--- config.mk ---
export PLATFORM = ihp-sg13g2
export DESIGN_NAME = seg7_scan_driver
export DESIGN_NICKNAME = d
export VERILOG_FILES = /design/src/rtl/seg7_pkg.sv /design/src/rtl/seg7_hex_decode.sv /design/src/rtl/seg7_scan_driver.sv
export SDC_FILE = /design/constraint.sdc
export NUM_CORES = 1
export LEC_CHECK = 0
export BUFFER_PORTS_ARGS = -buffer_cell sg13g2_buf_2
export CAP_MARGIN = 20
export CORE_MARGIN = 20
export CORE_UTILIZATION = 55
export DETAILED_ROUTE_END_ITERATION = 10
export GPL_TIMING_DRIVEN = 0
export PLACE_DENSITY_LB_ADDON = 0.1
export SLEW_MARGIN = 20
export SYNTH_ARGS = -nofsm -noshare
export SYNTH_HDL_FRONTEND = slang
export SYNTH_SLANG_ARGS = --single-unit
--- constraint.sdc ---
create_clock -name clk -period 1.3 [get_ports clk]
set_input_delay 0.39 -clock clk [delete_from_list [all_inputs] [get_ports clk]]
set_output_delay 0.39 -clock clk [all_outputs]
set_load 0.01 [all_outputs]
--- src/rtl/seg7_pkg.sv ---
// Shared seven-segment definitions: blank patterns, hex font and polarity handling.
package seg7_pkg;

    localparam logic [6:0] SEG_OFF_ACTIVE_LOW  = 7'h7F;
    localparam logic [6:0] SEG_OFF_ACTIVE_HIGH = 7'h00;

    // Active-high font, bit order {g,f,e,d,c,b,a}.
    localparam logic [6:0] HEX_FONT [16] = '{
        7'h3F, 7'h06, 7'h5B, 7'h4F, 7'h66, 7'h6D, 7'h7D, 7'h07,
        7'h7F, 7'h6F, 7'h77, 7'h7C, 7'h39, 7'h5E, 7'h79, 7'h71
    };

    function automatic logic [6:0] seg_polarity(input logic [6:0] pat_hi, input bit active_low);
        return active_low ? ~pat_hi : pat_hi;
    endfunction

    function automatic logic [6:0] seg_off(input bit active_low);
        return active_low ? SEG_OFF_ACTIVE_LOW : SEG_OFF_ACTIVE_HIGH;
    endfunction

endpackage

--- src/rtl/seg7_hex_decode.sv ---
// Combinational hex-nibble to seven-segment pattern decoder with selectable polarity.
module seg7_hex_decode #(
    parameter bit ACTIVE_LOW = 1'b1
) (
    input  logic [3:0] nibble_i,
    output logic [6:0] seg_o
);
    import seg7_pkg::*;

    always_comb begin
        seg_o = seg_polarity(HEX_FONT[nibble_i], ACTIVE_LOW);
    end

endmodule

--- src/rtl/seg7_scan_driver.sv ---
// Time-multiplexed seven-segment scan controller with per-slot blanking gap and
// frame-synchronous input snapshot.
module seg7_scan_driver #(
    parameter int unsigned DIGITS         = 4,
    parameter int unsigned SCAN_DIV       = 50000,
    parameter int unsigned BLANK_CYCLES   = 2,
    parameter bit          SEG_ACTIVE_LOW = 1'b1
) (
    input  logic                  clk,
    input  logic                  rst,
    input  logic [4*DIGITS-1:0]   data,
    input  logic [DIGITS-1:0]     digit_en,
    input  logic [DIGITS-1:0]     dp,
    output logic [6:0]            seg,
    output logic                  seg_oe,
    output logic                  dp_out,
    output logic [DIGITS-1:0]     an,
    output logic                  frame_tick
);
    import seg7_pkg::*;

    localparam int unsigned IDX_W   = (DIGITS > 1) ? $clog2(DIGITS) : 1;
    localparam int unsigned PRESC_W = $clog2(SCAN_DIV);

    localparam logic [PRESC_W-1:0] PRESC_LAST = PRESC_W'(SCAN_DIV - 1);
    localparam logic [PRESC_W-1:0] BLANK_LIM  = PRESC_W'(BLANK_CYCLES);
    localparam logic [IDX_W-1:0]   IDX_LAST   = IDX_W'(DIGITS - 1);
    localparam logic [6:0]         SEG_OFF    = seg_off(SEG_ACTIVE_LOW);
    localparam logic               DP_OFF     = SEG_ACTIVE_LOW;
    localparam logic               DP_ON      = !SEG_ACTIVE_LOW;

    typedef enum logic {
        ST_BLANK = 1'b0,
        ST_SHOW  = 1'b1
    } scan_state_e;

    // Counter stage
    logic [PRESC_W-1:0] presc_q, presc_d;
    logic [IDX_W-1:0]   idx_q, idx_d;
    logic               frame_start;

    // Frame snapshot
    logic [4*DIGITS-1:0] snap_data_q;
    logic [DIGITS-1:0]   snap_en_q;
    logic [DIGITS-1:0]   snap_dp_q;

    // State stage, one cycle behind the counters
    scan_state_e        state_q, state_d;
    logic [IDX_W-1:0]   st_idx_q, st_idx_d;
    logic               st_first_q, st_first_d;

    // Output stage
    logic [6:0]         seg_q, seg_d;
    logic               seg_oe_q, seg_oe_d;
    logic               dp_out_q, dp_out_d;
    logic [DIGITS-1:0]  an_q, an_d;
    logic               frame_tick_q, frame_tick_d;

    logic [3:0]         cur_nib;
    logic               cur_en;
    logic               cur_dp;
    logic [DIGITS-1:0]  cur_an;
    logic [6:0]         cur_seg;

    always_comb begin
        presc_d     = (presc_q == PRESC_LAST) ? '0 : presc_q + PRESC_W'(1);
        idx_d       = idx_q;
        if (presc_q == PRESC_LAST) begin
            idx_d = (idx_q == IDX_LAST) ? '0 : idx_q + IDX_W'(1);
        end
        frame_start = (presc_q == '0) && (idx_q == '0);
        state_d     = (presc_q < BLANK_LIM) ? ST_BLANK : ST_SHOW;
        st_idx_d    = idx_q;
        st_first_d  = frame_start;
    end

    always_ff @(posedge clk) begin
        if (rst) begin
            presc_q    <= '0;
            idx_q      <= '0;
            state_q    <= ST_BLANK;
            st_idx_q   <= '0;
            st_first_q <= 1'b0;
        end else begin
            presc_q    <= presc_d;
            idx_q      <= idx_d;
            state_q    <= state_d;
            st_idx_q   <= st_idx_d;
            st_first_q <= st_first_d;
        end
    end

    // Captured on the same edge that loads the slot-0 blank state, so the last
    // output cycle of the previous frame still reads the old snapshot.
    always_ff @(posedge clk) begin
        if (rst) begin
            snap_data_q <= '0;
            snap_en_q   <= '0;
            snap_dp_q   <= '0;
        end else if (frame_start) begin
            snap_data_q <= data;
            snap_en_q   <= digit_en;
            snap_dp_q   <= dp;
        end
    end

    always_comb begin
        cur_nib = '0;
        cur_en  = 1'b0;
        cur_dp  = 1'b0;
        cur_an  = '1;
        for (int unsigned k = 0; k < DIGITS; k++) begin
            if (st_idx_q == IDX_W'(k)) begin
                cur_nib   = snap_data_q[4*k +: 4];
                cur_en    = snap_en_q[k];
                cur_dp    = snap_dp_q[k];
                cur_an[k] = 1'b0;
            end
        end
    end

    seg7_hex_decode #(
        .ACTIVE_LOW (SEG_ACTIVE_LOW)
    ) u_decode (
        .nibble_i (cur_nib),
        .seg_o    (cur_seg)
    );

    always_comb begin
        seg_d        = SEG_OFF;
        dp_out_d     = DP_OFF;
        an_d         = '1;
        seg_oe_d     = 1'b0;
        frame_tick_d = st_first_q;
        if ((state_q == ST_SHOW) && cur_en) begin
            seg_d    = cur_seg;
            dp_out_d = cur_dp ? DP_ON : DP_OFF;
            an_d     = cur_an;
            seg_oe_d = 1'b1;
        end
    end

    always_ff @(posedge clk) begin
        if (rst) begin
            seg_q        <= SEG_OFF;
            dp_out_q     <= DP_OFF;
            an_q         <= '1;
            seg_oe_q     <= 1'b0;
            frame_tick_q <= 1'b0;
        end else begin
            seg_q        <= seg_d;
            dp_out_q     <= dp_out_d;
            an_q         <= an_d;
            seg_oe_q     <= seg_oe_d;
            frame_tick_q <= frame_tick_d;
        end
    end

    assign seg        = seg_q;
    assign seg_oe     = seg_oe_q;
    assign dp_out     = dp_out_q;
    assign an         = an_q;
    assign frame_tick = frame_tick_q;

endmodule

--- ihp-sg13g2_excerpts/config.mk ---
# Some lines of ihp-sg13g2/config.mk
# The design's config.mk overrides what is set with ?=.
export DONT_USE_CELLS += \
sg13g2_lgcp_1 \
sg13g2_sighold \
sg13g2_slgcp_1 \
sg13g2_dfrbp_2
export MIN_ROUTING_LAYER    ?= Metal2
export MAX_ROUTING_LAYER    ?= Metal5
--- ihp-sg13g2_excerpts/tech.lef ---
# Some lines of ihp-sg13g2/lef/sg13g2_tech.lef
LAYER Metal1
  TYPE ROUTING ;
  DIRECTION HORIZONTAL ;
  PITCH 0.42 ;
  WIDTH 0.16 ;
END Metal1
LAYER Metal2
  TYPE ROUTING ;
  DIRECTION VERTICAL ;
  PITCH 0.48 ;
  WIDTH 0.20 ;
END Metal2
LAYER Metal3
  TYPE ROUTING ;
  DIRECTION HORIZONTAL ;
  PITCH 0.42 ;
  WIDTH 0.20 ;
END Metal3
LAYER Metal4
  TYPE ROUTING ;
  DIRECTION VERTICAL ;
  PITCH 0.48 ;
  WIDTH 0.20 ;
END Metal4
LAYER Metal5
  TYPE ROUTING ;
  DIRECTION HORIZONTAL ;
  PITCH 0.42 ;
  WIDTH 0.20 ;
END Metal5
# Some lines of ihp-sg13g2/lef/sg13g2_stdcell.lef
SITE CoreSite
  CLASS CORE ;
  SIZE 0.48 BY 3.78 ;
END CoreSite
--- ihp-sg13g2_excerpts/setRC.tcl ---
# Some lines of ihp-sg13g2/setRC.tcl
# Resistance in kohm and capacitance in pF, per um of wire. Final timing uses extracted values instead.
set_layer_rc -layer Metal2 -resistance 2.53519E-03 -capacitance 1.69121E-04
set_layer_rc -layer Metal3 -resistance 1.54329E-03 -capacitance 1.82832E-04
set_layer_rc -layer Metal4 -resistance 6.31424E-04 -capacitance 1.66454E-04
set_layer_rc -layer Metal5 -resistance 6.84051E-04 -capacitance 8.57431E-05
set_wire_rc -signal -resistance 2.07259E-03 -capacitance 1.73072E-04
set_wire_rc -clock -resistance 2.48603E-03 -capacitance 1.44812E-04
--- ihp-sg13g2_excerpts/cells.lib ---
/* Excerpt of the cell library that the flow read, with its values unchanged. It holds, for a
   selection of cell families, the type with the most total area after synthesis of the first run.
   It also covers part of the worst setup path after layout of the first run. Some of that path's
   arcs have their delay table, in full. Other cells, attributes and tables are omitted. */
/* ihp-sg13g2/lib/sg13g2_stdcell_typ_1p20V_25C.lib */
library (sg13g2_stdcell_typ_1p20V_25C) {
  delay_model : table_lookup;
  capacitive_load_unit (1,pf);
  leakage_power_unit : "1pW";
  time_unit : "1ns";
  voltage_unit : "1V";
  nom_temperature : 25;
  nom_voltage : 1.2;
  operating_conditions (sg13g2_stdcell_typ_1p20V_25C) {
    process : 1;
    temperature : 25;
    voltage : 1.2;
  }
  lu_table_template (TIMING_DELAY_7x7ds1) {
    variable_1 : input_net_transition;
    variable_2 : total_output_net_capacitance;
  }
  cell (sg13g2_a21oi_2) {
    area : 14.5152;
    cell_leakage_power : 228.946;
    pin (Y) {
      direction : "output";
      function : "!((A1*A2)+B1)";
      max_capacitance : 0.6;
    }
    pin (A1) {
      direction : "input";
      capacitance : 0.00581304;
    }
    pin (A2) {
      direction : "input";
      capacitance : 0.00608028;
    }
    pin (B1) {
      direction : "input";
      capacitance : 0.00564011;
    }
  }
  cell (sg13g2_buf_2) {
    area : 9.072;
    pin (X) {
      direction : "output";
      function : "A";
      max_capacitance : 0.6;
      timing () {
        related_pin : "A";
        timing_sense : positive_unate;
        timing_type : combinational;
        cell_fall (TIMING_DELAY_7x7ds1) {
          index_1 ("0.0186, 0.0966, 0.174, 0.3294, 0.6408, 1.263, 2.5074");
          index_2 ("0.001, 0.0468, 0.078, 0.1296, 0.216, 0.36, 0.6");
          values ( \
            "0.0610477, 0.122568, 0.157706, 0.215185, 0.311077, 0.470558, 0.736255", \
            "0.0973287, 0.160149, 0.195372, 0.252816, 0.348678, 0.508213, 0.773823", \
            "0.121182, 0.185907, 0.221283, 0.278717, 0.374545, 0.533945, 0.799671", \
            "0.154834, 0.224317, 0.259635, 0.317004, 0.4127, 0.572011, 0.837483", \
            "0.200369, 0.278554, 0.314848, 0.371552, 0.466412, 0.625818, 0.890958", \
            "0.25536, 0.348347, 0.386094, 0.442896, 0.537948, 0.696205, 0.961124", \
            "0.323575, 0.436744, 0.478766, 0.539276, 0.635419, 0.794093, 1.05872" \
          );
        }
      }
    }
    pin (A) {
      direction : "input";
      capacitance : 0.00261926;
    }
  }
  cell (sg13g2_dfrbpq_1) {
    area : 48.9888;
    cell_leakage_power : 510.516;
    pin (Q) {
      direction : "output";
      function : "IQ";
      max_capacitance : 0.3;
      timing () {
        related_pin : "CLK";
        timing_sense : non_unate;
        timing_type : rising_edge;
        cell_fall (TIMING_DELAY_7x7ds1) {
          index_1 ("0.0186, 0.0966, 0.174, 0.3294, 0.6408, 1.263, 2.5074");
          index_2 ("0.001, 0.0234, 0.039, 0.0648, 0.108, 0.18, 0.3");
          values ( \
            "0.154285, 0.209118, 0.243731, 0.300859, 0.396453, 0.555453, 0.820278", \
            "0.191894, 0.246853, 0.281603, 0.338701, 0.434144, 0.593605, 0.857955", \
            "0.217177, 0.272107, 0.306819, 0.363899, 0.459339, 0.618299, 0.883161", \
            "0.253708, 0.308658, 0.343414, 0.400468, 0.495945, 0.654813, 0.919667", \
            "0.304544, 0.359502, 0.394272, 0.451322, 0.546755, 0.705678, 0.97054", \
            "0.373717, 0.428682, 0.463415, 0.520528, 0.615938, 0.774976, 1.03977", \
            "0.460282, 0.51517, 0.549932, 0.607023, 0.702482, 0.861511, 1.12629" \
          );
        }
      }
    }
    pin (CLK) {
      direction : "input";
      capacitance : 0.00276968;
    }
    pin (D) {
      direction : "input";
      capacitance : 0.00141962;
    }
    pin (RESET_B) {
      direction : "input";
      capacitance : 0.00508666;
    }
    ff (IQ,IQN) {
      clear : "RESET_B'";
      clocked_on : "CLK";
      next_state : "D";
    }
  }
  cell (sg13g2_nand2_1) {
    area : 7.2576;
    cell_leakage_power : 81.2456;
    pin (Y) {
      direction : "output";
      function : "!(A*B)";
      max_capacitance : 0.3;
    }
    pin (A) {
      direction : "input";
      capacitance : 0.00288593;
    }
    pin (B) {
      direction : "input";
      capacitance : 0.00297812;
    }
  }
}
# == The excerpt's cells in the synthesized netlist of the first run ==
# synth_cell_usage
lib_cell,n,area_um2
dfrbpq_1,60,2939.3
nand2_1,41,297.6
a21oi_2,20,290.3
buf_2,4,36.3
types not in the excerpt (26),147,1692.8
total,272,5256.3

# == Slew, load and delay along the final worst setup path of the first run ==
# Loads are pin plus wire capacitance. Wire resistance can move a delay away from a plain table lookup.
# layout_path_start
path_kind,register to register
launch_clock_arrival_ns,0.3258
# layout_path_arcs
lib_cell,pins,edge_in_out,input_wire_delay_ns,in_slew_ns,output_load_pF,arc_delay_ns,out_arrival_ns
dfrbpq_1,CLK -> Q,rise -> fall,0.0000,0.0308,0.0301,0.2296,0.5554
nor4_2,C -> Y,fall -> rise,0.0005,0.0978,0.0069,0.1511,0.7071
nand4_1,D -> Y,rise -> fall,0.0001,0.1230,0.0032,0.1332,0.8403
buf_2,A -> X,fall -> fall,0.0000,0.0966,0.0145,0.1158,0.9561
buf_2,A -> X,fall -> fall,0.0003,0.0362,0.0080,0.0786,1.0349
nor4_2,D -> Y,fall -> rise,0.0001,0.0257,0.0100,0.1193,1.1544
buf_8,A -> X,rise -> rise,0.0001,0.1486,0.0520,0.1301,1.2846
buf_16,A -> X,rise -> rise,0.0019,0.0429,0.0335,0.0741,1.3606
buf_16,A -> X,rise -> rise,0.0003,0.0231,0.0584,0.0693,1.4303
nand2_2,A -> Y,rise -> fall,0.0002,0.0278,0.0140,0.0594,1.4899
a21oi_2,A1 -> Y,fall -> rise,0.0003,0.0530,0.0058,0.0681,1.5583
# layout_capture
t_arrival_ns,1.5583
required_ns,1.4937
slack_ns,-0.0646

==> results.yml, run 1 <==
finish:
  seq_area_sq_mm: 0.00295
  fillerInstances: 393
  layout_commonest_cell: "tiehi"
  area_growth_pct: 35.2
  final_nets: 448
  layout_common_cells: "tiehi (60), dfrbpq_1 (54), buf_2 (47)"
  multi_input_area_sq_mm: 0.00219
  fin_cells: 424
  diodes: 0
  drive_gt1_share_pct: 35.1
setup_path:
  r2r-start: "presc_q[6]"
  max_stage_delay_ps: 230
  critPathArrivalTime_ps: 1560
  path_delay_family: "buffers and inverters"
  crit_cells: 10
  crit_chain: "nor4_2, nand4_1, buf_2, buf_2, nor4_2, buf_8, buf_16, buf_16, nand2_2, a21oi_2"
  regToRegSetupSlack_ps: -60
  end_kind: "register"
  critPathRequiredTime_ps: 1490
  cp-endpoint: "snap_data_q[0]"
  startpoint: "presc_q[6]"
  worst-setup-path-type: "reg2reg"
  cp-start-kind: "register"
  r2r-end: "snap_data_q[0]"
  cp_num_buf_inv: 5
  worst-path-max-fanout: 8
  critical-path-slowest-cell: "dfrbpq_1"
  r2r_cells: 10
hold_path:
  whs_path_depth: 3
  hold_class: "in2reg"
floorplanning:
  ioPinCount: 40
  fp.dieW_microns: 138
  initial_core_util_pct: 57.1
  fp.dieH_microns: 138
  core_area_sq_mm: 0.00921
  rows: 25
  nWellTaps: 0
  dieArea_sq_mm: 0.0190
power:
  ir_worst_vdd_mv: 6.86
  power_density_mw_per_mm2: 641
  power_mw: 4.56
  leakagePower_nw: 183
sta:
  rsz0062_at_grt: "yes"
  layout_min_cycle_time_ps: 1360
  drv_slew: 0
  tightest_slew_ps: 275
  fin_crit_sh_pct: 105
  fanout_violations: 1
  fmax_mhz: 733
  finalWorstSetupSlack_ps: -64.6
  hold_violations: 0
  setup_violations: 20
  fin_skew_ps: 4.16
  relSlewSlack_pct: 89.0
cts:
  clk_path_buf_depth: 2
  htreeDepth: 4
  numClockSinks: 60
  clk_pin_slew_worst_paths_ps: 30
  clock_latency_ps: 330
  cts_root_buffer: "buf_4"
  cts_tree: "done"
  hold_buffers: 0
  cts_made_buffers: 17
place:
  hpwlAfterDp_microns: 6550
  port-buffer-count: 38
  place_congestion: 0.520
  dp.cells: 381
detailed_routing:
  drc: 0
  wl_per_cell_microns: 22.2
  routed_wl_microns: 9430
  dr.pass1.iters: 4
  via_per_inst: 5.16
  drt_iter0_drc: 103
  vias: 2188
  postRouteAntennaNets: 0
grt:
  grt_overflow: 0
  grt_max_degree: 17
  grt.total_usage_pct: 6.87
  grt_pass1_wl_microns: 14400
  grt_pass1_vias: 2239
  antenna_found_initial: 0
yosys:
  syn_inst: 272
  synth_top_cell_by_area: "dfrbpq_1"
  synth-seq-cells: 60
  yosysWarnings: 1
  yosysSeqAreaShare_pct: 55.9
  netlist_area_sq_mm: 0.00526
  syn_avg_cell_area_sq_um: 19.3
  ys_types: 30
  synth-main-ff-cell: "dfrbpq_1"
  synth_top_cell_area_share_pct: 55.9
  synth_top_cells_by_area: "dfrbpq_1 (56%), nand2_1 (5.7%), a21oi_2 (5.5%)"
status:
  violations: "max-fanout violations, negative setup slack"
  status: "complete, but fails checks"
job:
  cap_violations: 0
## through the flow
step | utilization (%) | hold slack [ps] | setup TNS [ps] | instance area (sq um) | worst slack (ps)
finish | 77.2 | 234 | -606 | 7110 | -64.6
global route | 77.2 | 215 | -2300 | 7110 | -129
CTS | 74.4 | 221 | -1580 | 6850 | -92.8
detailed placement | 66.4 | 256 | -11110 | 6120 | -462
global placement | 65.5 | 252 | -3380 | 6030 | -163
floorplan | - | 246 | 0 | 5680 | 107
## worst min-delay path by stage
stage / start / to
floorplan: frame_tick_d / frame_tick
global placement: frame_tick_d / frame_tick
detailed placement: frame_tick_d / frame_tick
CTS: digit_en[1] / snap_en_q[1]
global route: dp[1] / snap_dp_q[1]
finish: dp[0] / snap_dp_q[0]
## worst register-to-register path, delay by kind of cell (launching register included)
family	cells	stage delay (ps)
simple gates	4	460
compound gates	1	70
buf+inv	5	480
flops	1	230
## logic make-up after synthesis
logic type / synth area share [%]
multiplexers: 5.04
AO/OA/AOI/OAI: 7.63
flip-flops: 55.9
other: 0.138
AND/OR/NAND/NOR: 22.3
buffers and inverters: 3.97
XOR/XNOR: 4.97
## report_power, final
group | switching [mW] | internal (mW)
logic | 0.236 | 0.290
clock network | 0.508 | 0.933
registers | 0.0346 | 2.55
total | 0.778 | 3.78
## sequential cells by signal, indices dropped and copies added (netlist names), 2 cells and up
register and cells:
presc_q 16, snap_data_q 16, seg 7, an 4, snap_dp_q 4, snap_en_q 4, idx_q 2, st_idx_q 2
## synth_stat cells (all sizes together) (2+ instances only)
master and instances:
nor4 5, or2 2, nand3b 2, mux2 2
nand2b 2, a21oi 26, nor2 27, nand3 8
o21ai 5, inv 7, dfrbpq 60, buf 16
and2 5, nor2b 6, xor2 10, nor3 4
nand2 61, nand4 6, mux4 6, xnor2 8
## timing repair
item / 4_1_cts / 5_1_grt
cloned: 0 / 0
setup buffers: 15 / 13
endpoints found under the setup margin: 45 / 46
gates resized for setup: 32 / 28
pin swaps: 16 / 19
## metal layers
metal	share of wire, %	global-route usage [%]	up-vias	wire length (microns)
Metal4	3.3	0.147	0	311
Metal5	0	0	-	0
Metal1	-	-	1208	-
Metal3	39	9.98	50	3720
Metal2	57	18.5	930	5400
## final cells by class
type	instances	area share (%)
inverters	7	0.536
clock buffers	17	5.51
multi-input cells	188	30.8
plain buffers	13	2.94
clock inverters	4	0.306
tie cells	60	6.13
repair buffers	75	12.3
flip-flops and latches	60	41.5
Power figures use the tool's default switching activity.
==> inputs of run 2 (changes only) <==
Settings changed: BUFFER_PORTS_ARGS -buffer_cell sg13g2_buf_2 to -buffer_cell sg13g2_buf_4.
==> results.yml, run 2 (synthesis gave the netlist of run 1 again) <==
sta:
  fanout_violations: 1
  fmax_mhz: 727
  holdWs_ps: 223
  fin_tns_setup_ps: -1200
  rsz0062_at_grt: "yes"
  relSlewSlack_pct: 89.6
  finalWorstSetupSlack_ps: -75.9
  drv_slew: 0
  tightest_slew_ps: 260
  layout_min_cycle_time_ps: 1380
  setup_violations: 23
  fin_crit_sh_pct: 106
  fin_skew_ps: 8.19
  hold_violations: 0
finish:
  multi_input_area_sq_mm: 0.00214
  final_nets: 442
  diodes: 0
  drive_gt1_share_pct: 32.5
  utilization_pct: 77.6
  design_area_sq_mm: 0.00715
  fin_cells: 418
  fillerInstances: 372
  area_growth_pct: 36.0
  layout_commonest_cell: "tiehi"
  layout_common_cells: "tiehi (60), dfrbpq_1 (56), buf_4 (46)"
  seq_area_sq_mm: 0.00295
job:
  cap_violations: 0
power:
  ir_worst_vdd_mv: 4.66
  power_density_mw_per_mm2: 637
  leakagePower_nw: 187
  power_mw: 4.56
place:
  place_ws_ps: -417
  place_congestion: 0.517
  hpwlAfterDp_microns: 6530
  placed_area_sq_mm: 0.00632
  port-buffer-count: 38
  dp.cells: 381
floorplanning:
  core_area_sq_mm: 0.00921
  ioPinCount: 40
  rows: 25
  nWellTaps: 0
  dieArea_sq_mm: 0.0190
  fp.dieH_microns: 138
  fp.dieW_microns: 138
  initial_core_util_pct: 57.1
setup_path:
  startpoint: "presc_q[12]"
  r2r-start: "presc_q[12]"
  worst-path-max-fanout: 5
  critPathArrivalTime_ps: 1580
  r2r_cells: 10
  worst-setup-path-type: "reg2reg"
  cp-endpoint: "snap_data_q[13]"
  end_kind: "register"
  critPathRequiredTime_ps: 1500
  cp-start-kind: "register"
  regToRegSetupSlack_ps: -80
  r2r-end: "snap_data_q[13]"
detailed_routing:
  wl_per_cell_microns: 21.7
  drc: 0
  dr.pass1.iters: 4
  routed_wl_microns: 9090
  postRouteAntennaNets: 0
  drt_iter0_drc: 170
  vias: 2198
  via_per_inst: 5.26
grt:
  antenna_found_initial: 0
  grt_pass1_vias: 2338
  grt_pass1_wl_microns: 14800
  grt_overflow: 0
  grt.total_usage_pct: 7.05
  grt_max_degree: 17
cts:
  clock_latency_ps: 330
  clk_pin_slew_worst_paths_ps: 30
  htreeDepth: 4
  cts_made_buffers: 17
  clk_path_buf_depth: 2
  numClockSinks: 60
  hold_buffers: 0
  cts_tree: "done"
  cts_root_buffer: "buf_4"
hold_path:
  min-delay-start: "data[4]"
  hold_class: "in2reg"
status:
  status: "complete, but fails checks"
  violations: "max-fanout violations, negative setup slack"
## run 2: cell count changes in the layout (fill, tap and decap cells not counted), moves of 2 or more
cell / before / now
nand2_1: 31 / 39
dfrbpq_2: 6 / 4
dfrbpq_1: 54 / 56
buf_2: 47 / 8
buf_8: 26 / 21
buf_1: 25 / 20
buf_4: 2 / 46
nand2_2: 30 / 22
## run 2: power breakdown
part,internal [mW],switching (mW)
Combinational,0.279,0.227
Clock,0.934,0.529
Sequential,2.55,0.0318
Total,3.77,0.788
## run 2: what timing repair did
action / CTS / global route
resized for setup: 28 / 16
pin swaps: 21 / 8
setup buffers: 10 / 10
endpoints found under the setup margin: 44 / 37
## run 2: worst min path at each step
stage,slack (ps),endpoint,cells past startpoint
after global placement,250,frame_tick,1
after CTS,210,snap_en_q[0],3
final,220,snap_data_q[4],3
after floorplan,250,frame_tick,1
after global routing,190,snap_data_q[4],3
after detailed placement,250,frame_tick,1
## run 2: worst max-delay path, stage by stage (launching register included)
cell and delay, ps:
dfrbpq_2 190, nor4_2 190, nand4_1 130, buf_2 120, buf_2 80, nor4_2 130
buf_8 140, buf_1 90, buf_8 80, nand2_2 50, a21oi_2 60
## run 2: area by class of cell
cell class                 instances  share of cell area, %
clock buffer                      17                   5.48
sequential                        60                   41.2
tie                               60                   6.09
multi-input combinational        188                   30.0
buffer                            13                   2.67
timing repair buffer              69                   13.7
clock inverter                     4                  0.305
inverter                           7                  0.533
## run 2: routing by layer
layer | GRT usage, % | up-vias | wire length (microns)
Metal1 | - | 1187 | -
Metal2 | 19.1 | 959 | 5170
Metal3 | 10.1 | 52 | 3700
Metal4 | 0.0981 | 0 | 220
Metal5 | 0 | - | 0
==> inputs of run 3 (changes only) <==
--- a/config.mk
+++ b/config.mk
@@ -10,3 +10,3 @@
 export CORE_MARGIN = 20
-export CORE_UTILIZATION = 55
+export CORE_UTILIZATION = 49
 export DETAILED_ROUTE_END_ITERATION = 10
@@ -14,2 +14,3 @@
 export PLACE_DENSITY_LB_ADDON = 0.1
+export RECOVER_POWER = 25
 export SLEW_MARGIN = 20
--- a/constraint.sdc
+++ b/constraint.sdc
@@ -3,2 +3,2 @@
 set_output_delay 0.39 -clock clk [all_outputs]
-set_load 0.01 [all_outputs]
+set_load 0.1 [all_outputs]
==> results.yml, run 3 (synthesis gave the netlist of run 1 again) <==
power:
  clkPwrFrac_pct: 31.5
  p_switching_mw: 0.811
  pwr-share-comb_pct: 12.2
  power_mw: 4.61
  ir_worst_vdd_mv: 6.70
  p_sw_share_pct: 17.6
  leakagePower_nw: 237
  p_seq_share_pct: 56.3
  p_int_mw: 3.80
  power_density_mw_per_mm2: 636
grt:
  grt_pass1_vias: 2179
  antenna_found_initial: 0
  grt.total_usage_pct: 6.27
  grt_pass1_wl_microns: 13900
  grt_overflow: 0
  grt_max_degree: 17
detailed_routing:
  drt_iter0_drc: 135
  routed_wl_microns: 9270
  via_per_inst: 5.21
  postRouteAntennaNets: 0
  drc: 0
  dr.pass1.iters: 4
  wl_per_cell_microns: 22.2
  vias: 2173
setup_path:
  worst-path-max-fanout: 8
  worst-setup-path-type: "reg2reg"
  critPathRequiredTime_ps: 1500
  cp-start-kind: "register"
  end_kind: "register"
  critPathArrivalTime_ps: 1490
cts:
  cts_root_buffer: "buf_4"
  clk_pin_slew_worst_paths_ps: 30
  clock_latency_ps: 330
  cts_made_buffers: 17
  clk_path_buf_depth: 2
  numClockSinks: 60
  hold_buffers: 0
  htreeDepth: 4
  cts_tree: "done"
floorplanning:
  fp.dieW_microns: 144
  rows: 26
  fp.dieH_microns: 144
  ioPinCount: 40
  dieArea_sq_mm: 0.0206
  initial_core_util_pct: 51.8
  nWellTaps: 0
  core_area_sq_mm: 0.0101
status:
  violations: "max-fanout violations"
  status: "complete, but fails checks"
sta:
  tightest_slew_ps: 272
  fin_skew_ps: 3.40
  fin_crit_sh_pct: 99.8
  fin_tns_setup_ps: 0
  fanout_violations: 1
  layout_min_cycle_time_ps: 1300
  rsz0062_at_grt: "yes"
  drv_slew: 0
  fmax_mhz: 771
  finalWorstSetupSlack_ps: 2.96
  setup_violations: 0
  relSlewSlack_pct: 89.2
  hold_violations: 0
place:
  place_ws_ps: -423
  hpwlAfterDp_microns: 6760
  place_congestion: 0.462
  port-buffer-count: 38
finish:
  drive_gt1_share_pct: 36.5
  layout_commonest_cell: "tiehi"
  area_growth_pct: 37.9
  diodes: 0
  layout_common_cells: "tiehi (60), dfrbpq_1 (54), buf_4 (42)"
  final_nets: 441
hold_path:
  hold_class: "in2reg"
job:
  cap_violations: 0
-- run 3: worst paths after layout --
kind	startpoint	end	slack [ps]	depth (start not counted)
setup reg to reg	presc_q[13]	snap_data_q[4]	3	8
hold / removal	digit_en[2]	snap_en_q[2]	220	3
setup / recovery	presc_q[13]	snap_data_q[4]	3	8
hold reg to reg	frame_tick_d	frame_tick	260	1
-- run 3: power by group through the flow --
stage          Clock, mW  Sequential, mW  Combinational, mW
6_report            1.45            2.59              0.562
5_1_grt             1.56            2.60              0.600
4_1_cts             1.48            2.59              0.490
3_5_place_dp           0            2.61              0.383
3_3_place_gp           0            2.61              0.363
2_1_floorplan          0            2.62              0.253
-- run 3: area by class of cell --
type	count	area, sq um
plain buffers	15	185
clock inverters	4	21.8
tie cells	60	435
inverters	7	38.1
clock buffers	17	392
fillers	447	2890
flip-flops and latches	60	2950
multi-input cells	188	2190
repair buffers	66	1040
-- run 3: timing repair --
action | 4_1_cts | 5_1_grt
setup endpoints to repair | 45 | 40
setup buffers | 10 | 6
pin swaps | 6 | 24
gates resized for setup | 45 | 21
-- run 3: per-stage QoR --
stage / util, % / hold slack, ps / cell area (sq um) / instances
floorplan: - / 246 / 5680 / 331
global placement: 61.5 / 250 / 6240 / 369
detailed placement: 62.3 / 250 / 6320 / 381
CTS: 69.6 / 210 / 7060 / 411
global route: 71.5 / 196 / 7250 / 417
finish: 71.5 / 221 / 7250 / 417
-- run 3: worst max-delay path, stage by stage (launching register included) --
cell      delay (ps)
dfrbpq_2         190
nor4_2           180
nand4_1          140
buf_2            120
or4_2            250
buf_8            110
buf_16            80
nand2_2           40
a21oi_2           60
-- run 3: metal layers --
metal   track usage, %  wire (microns)
Metal5               0               0
Metal4               0             296
Metal3            8.11            3240
Metal2            18.2            5740
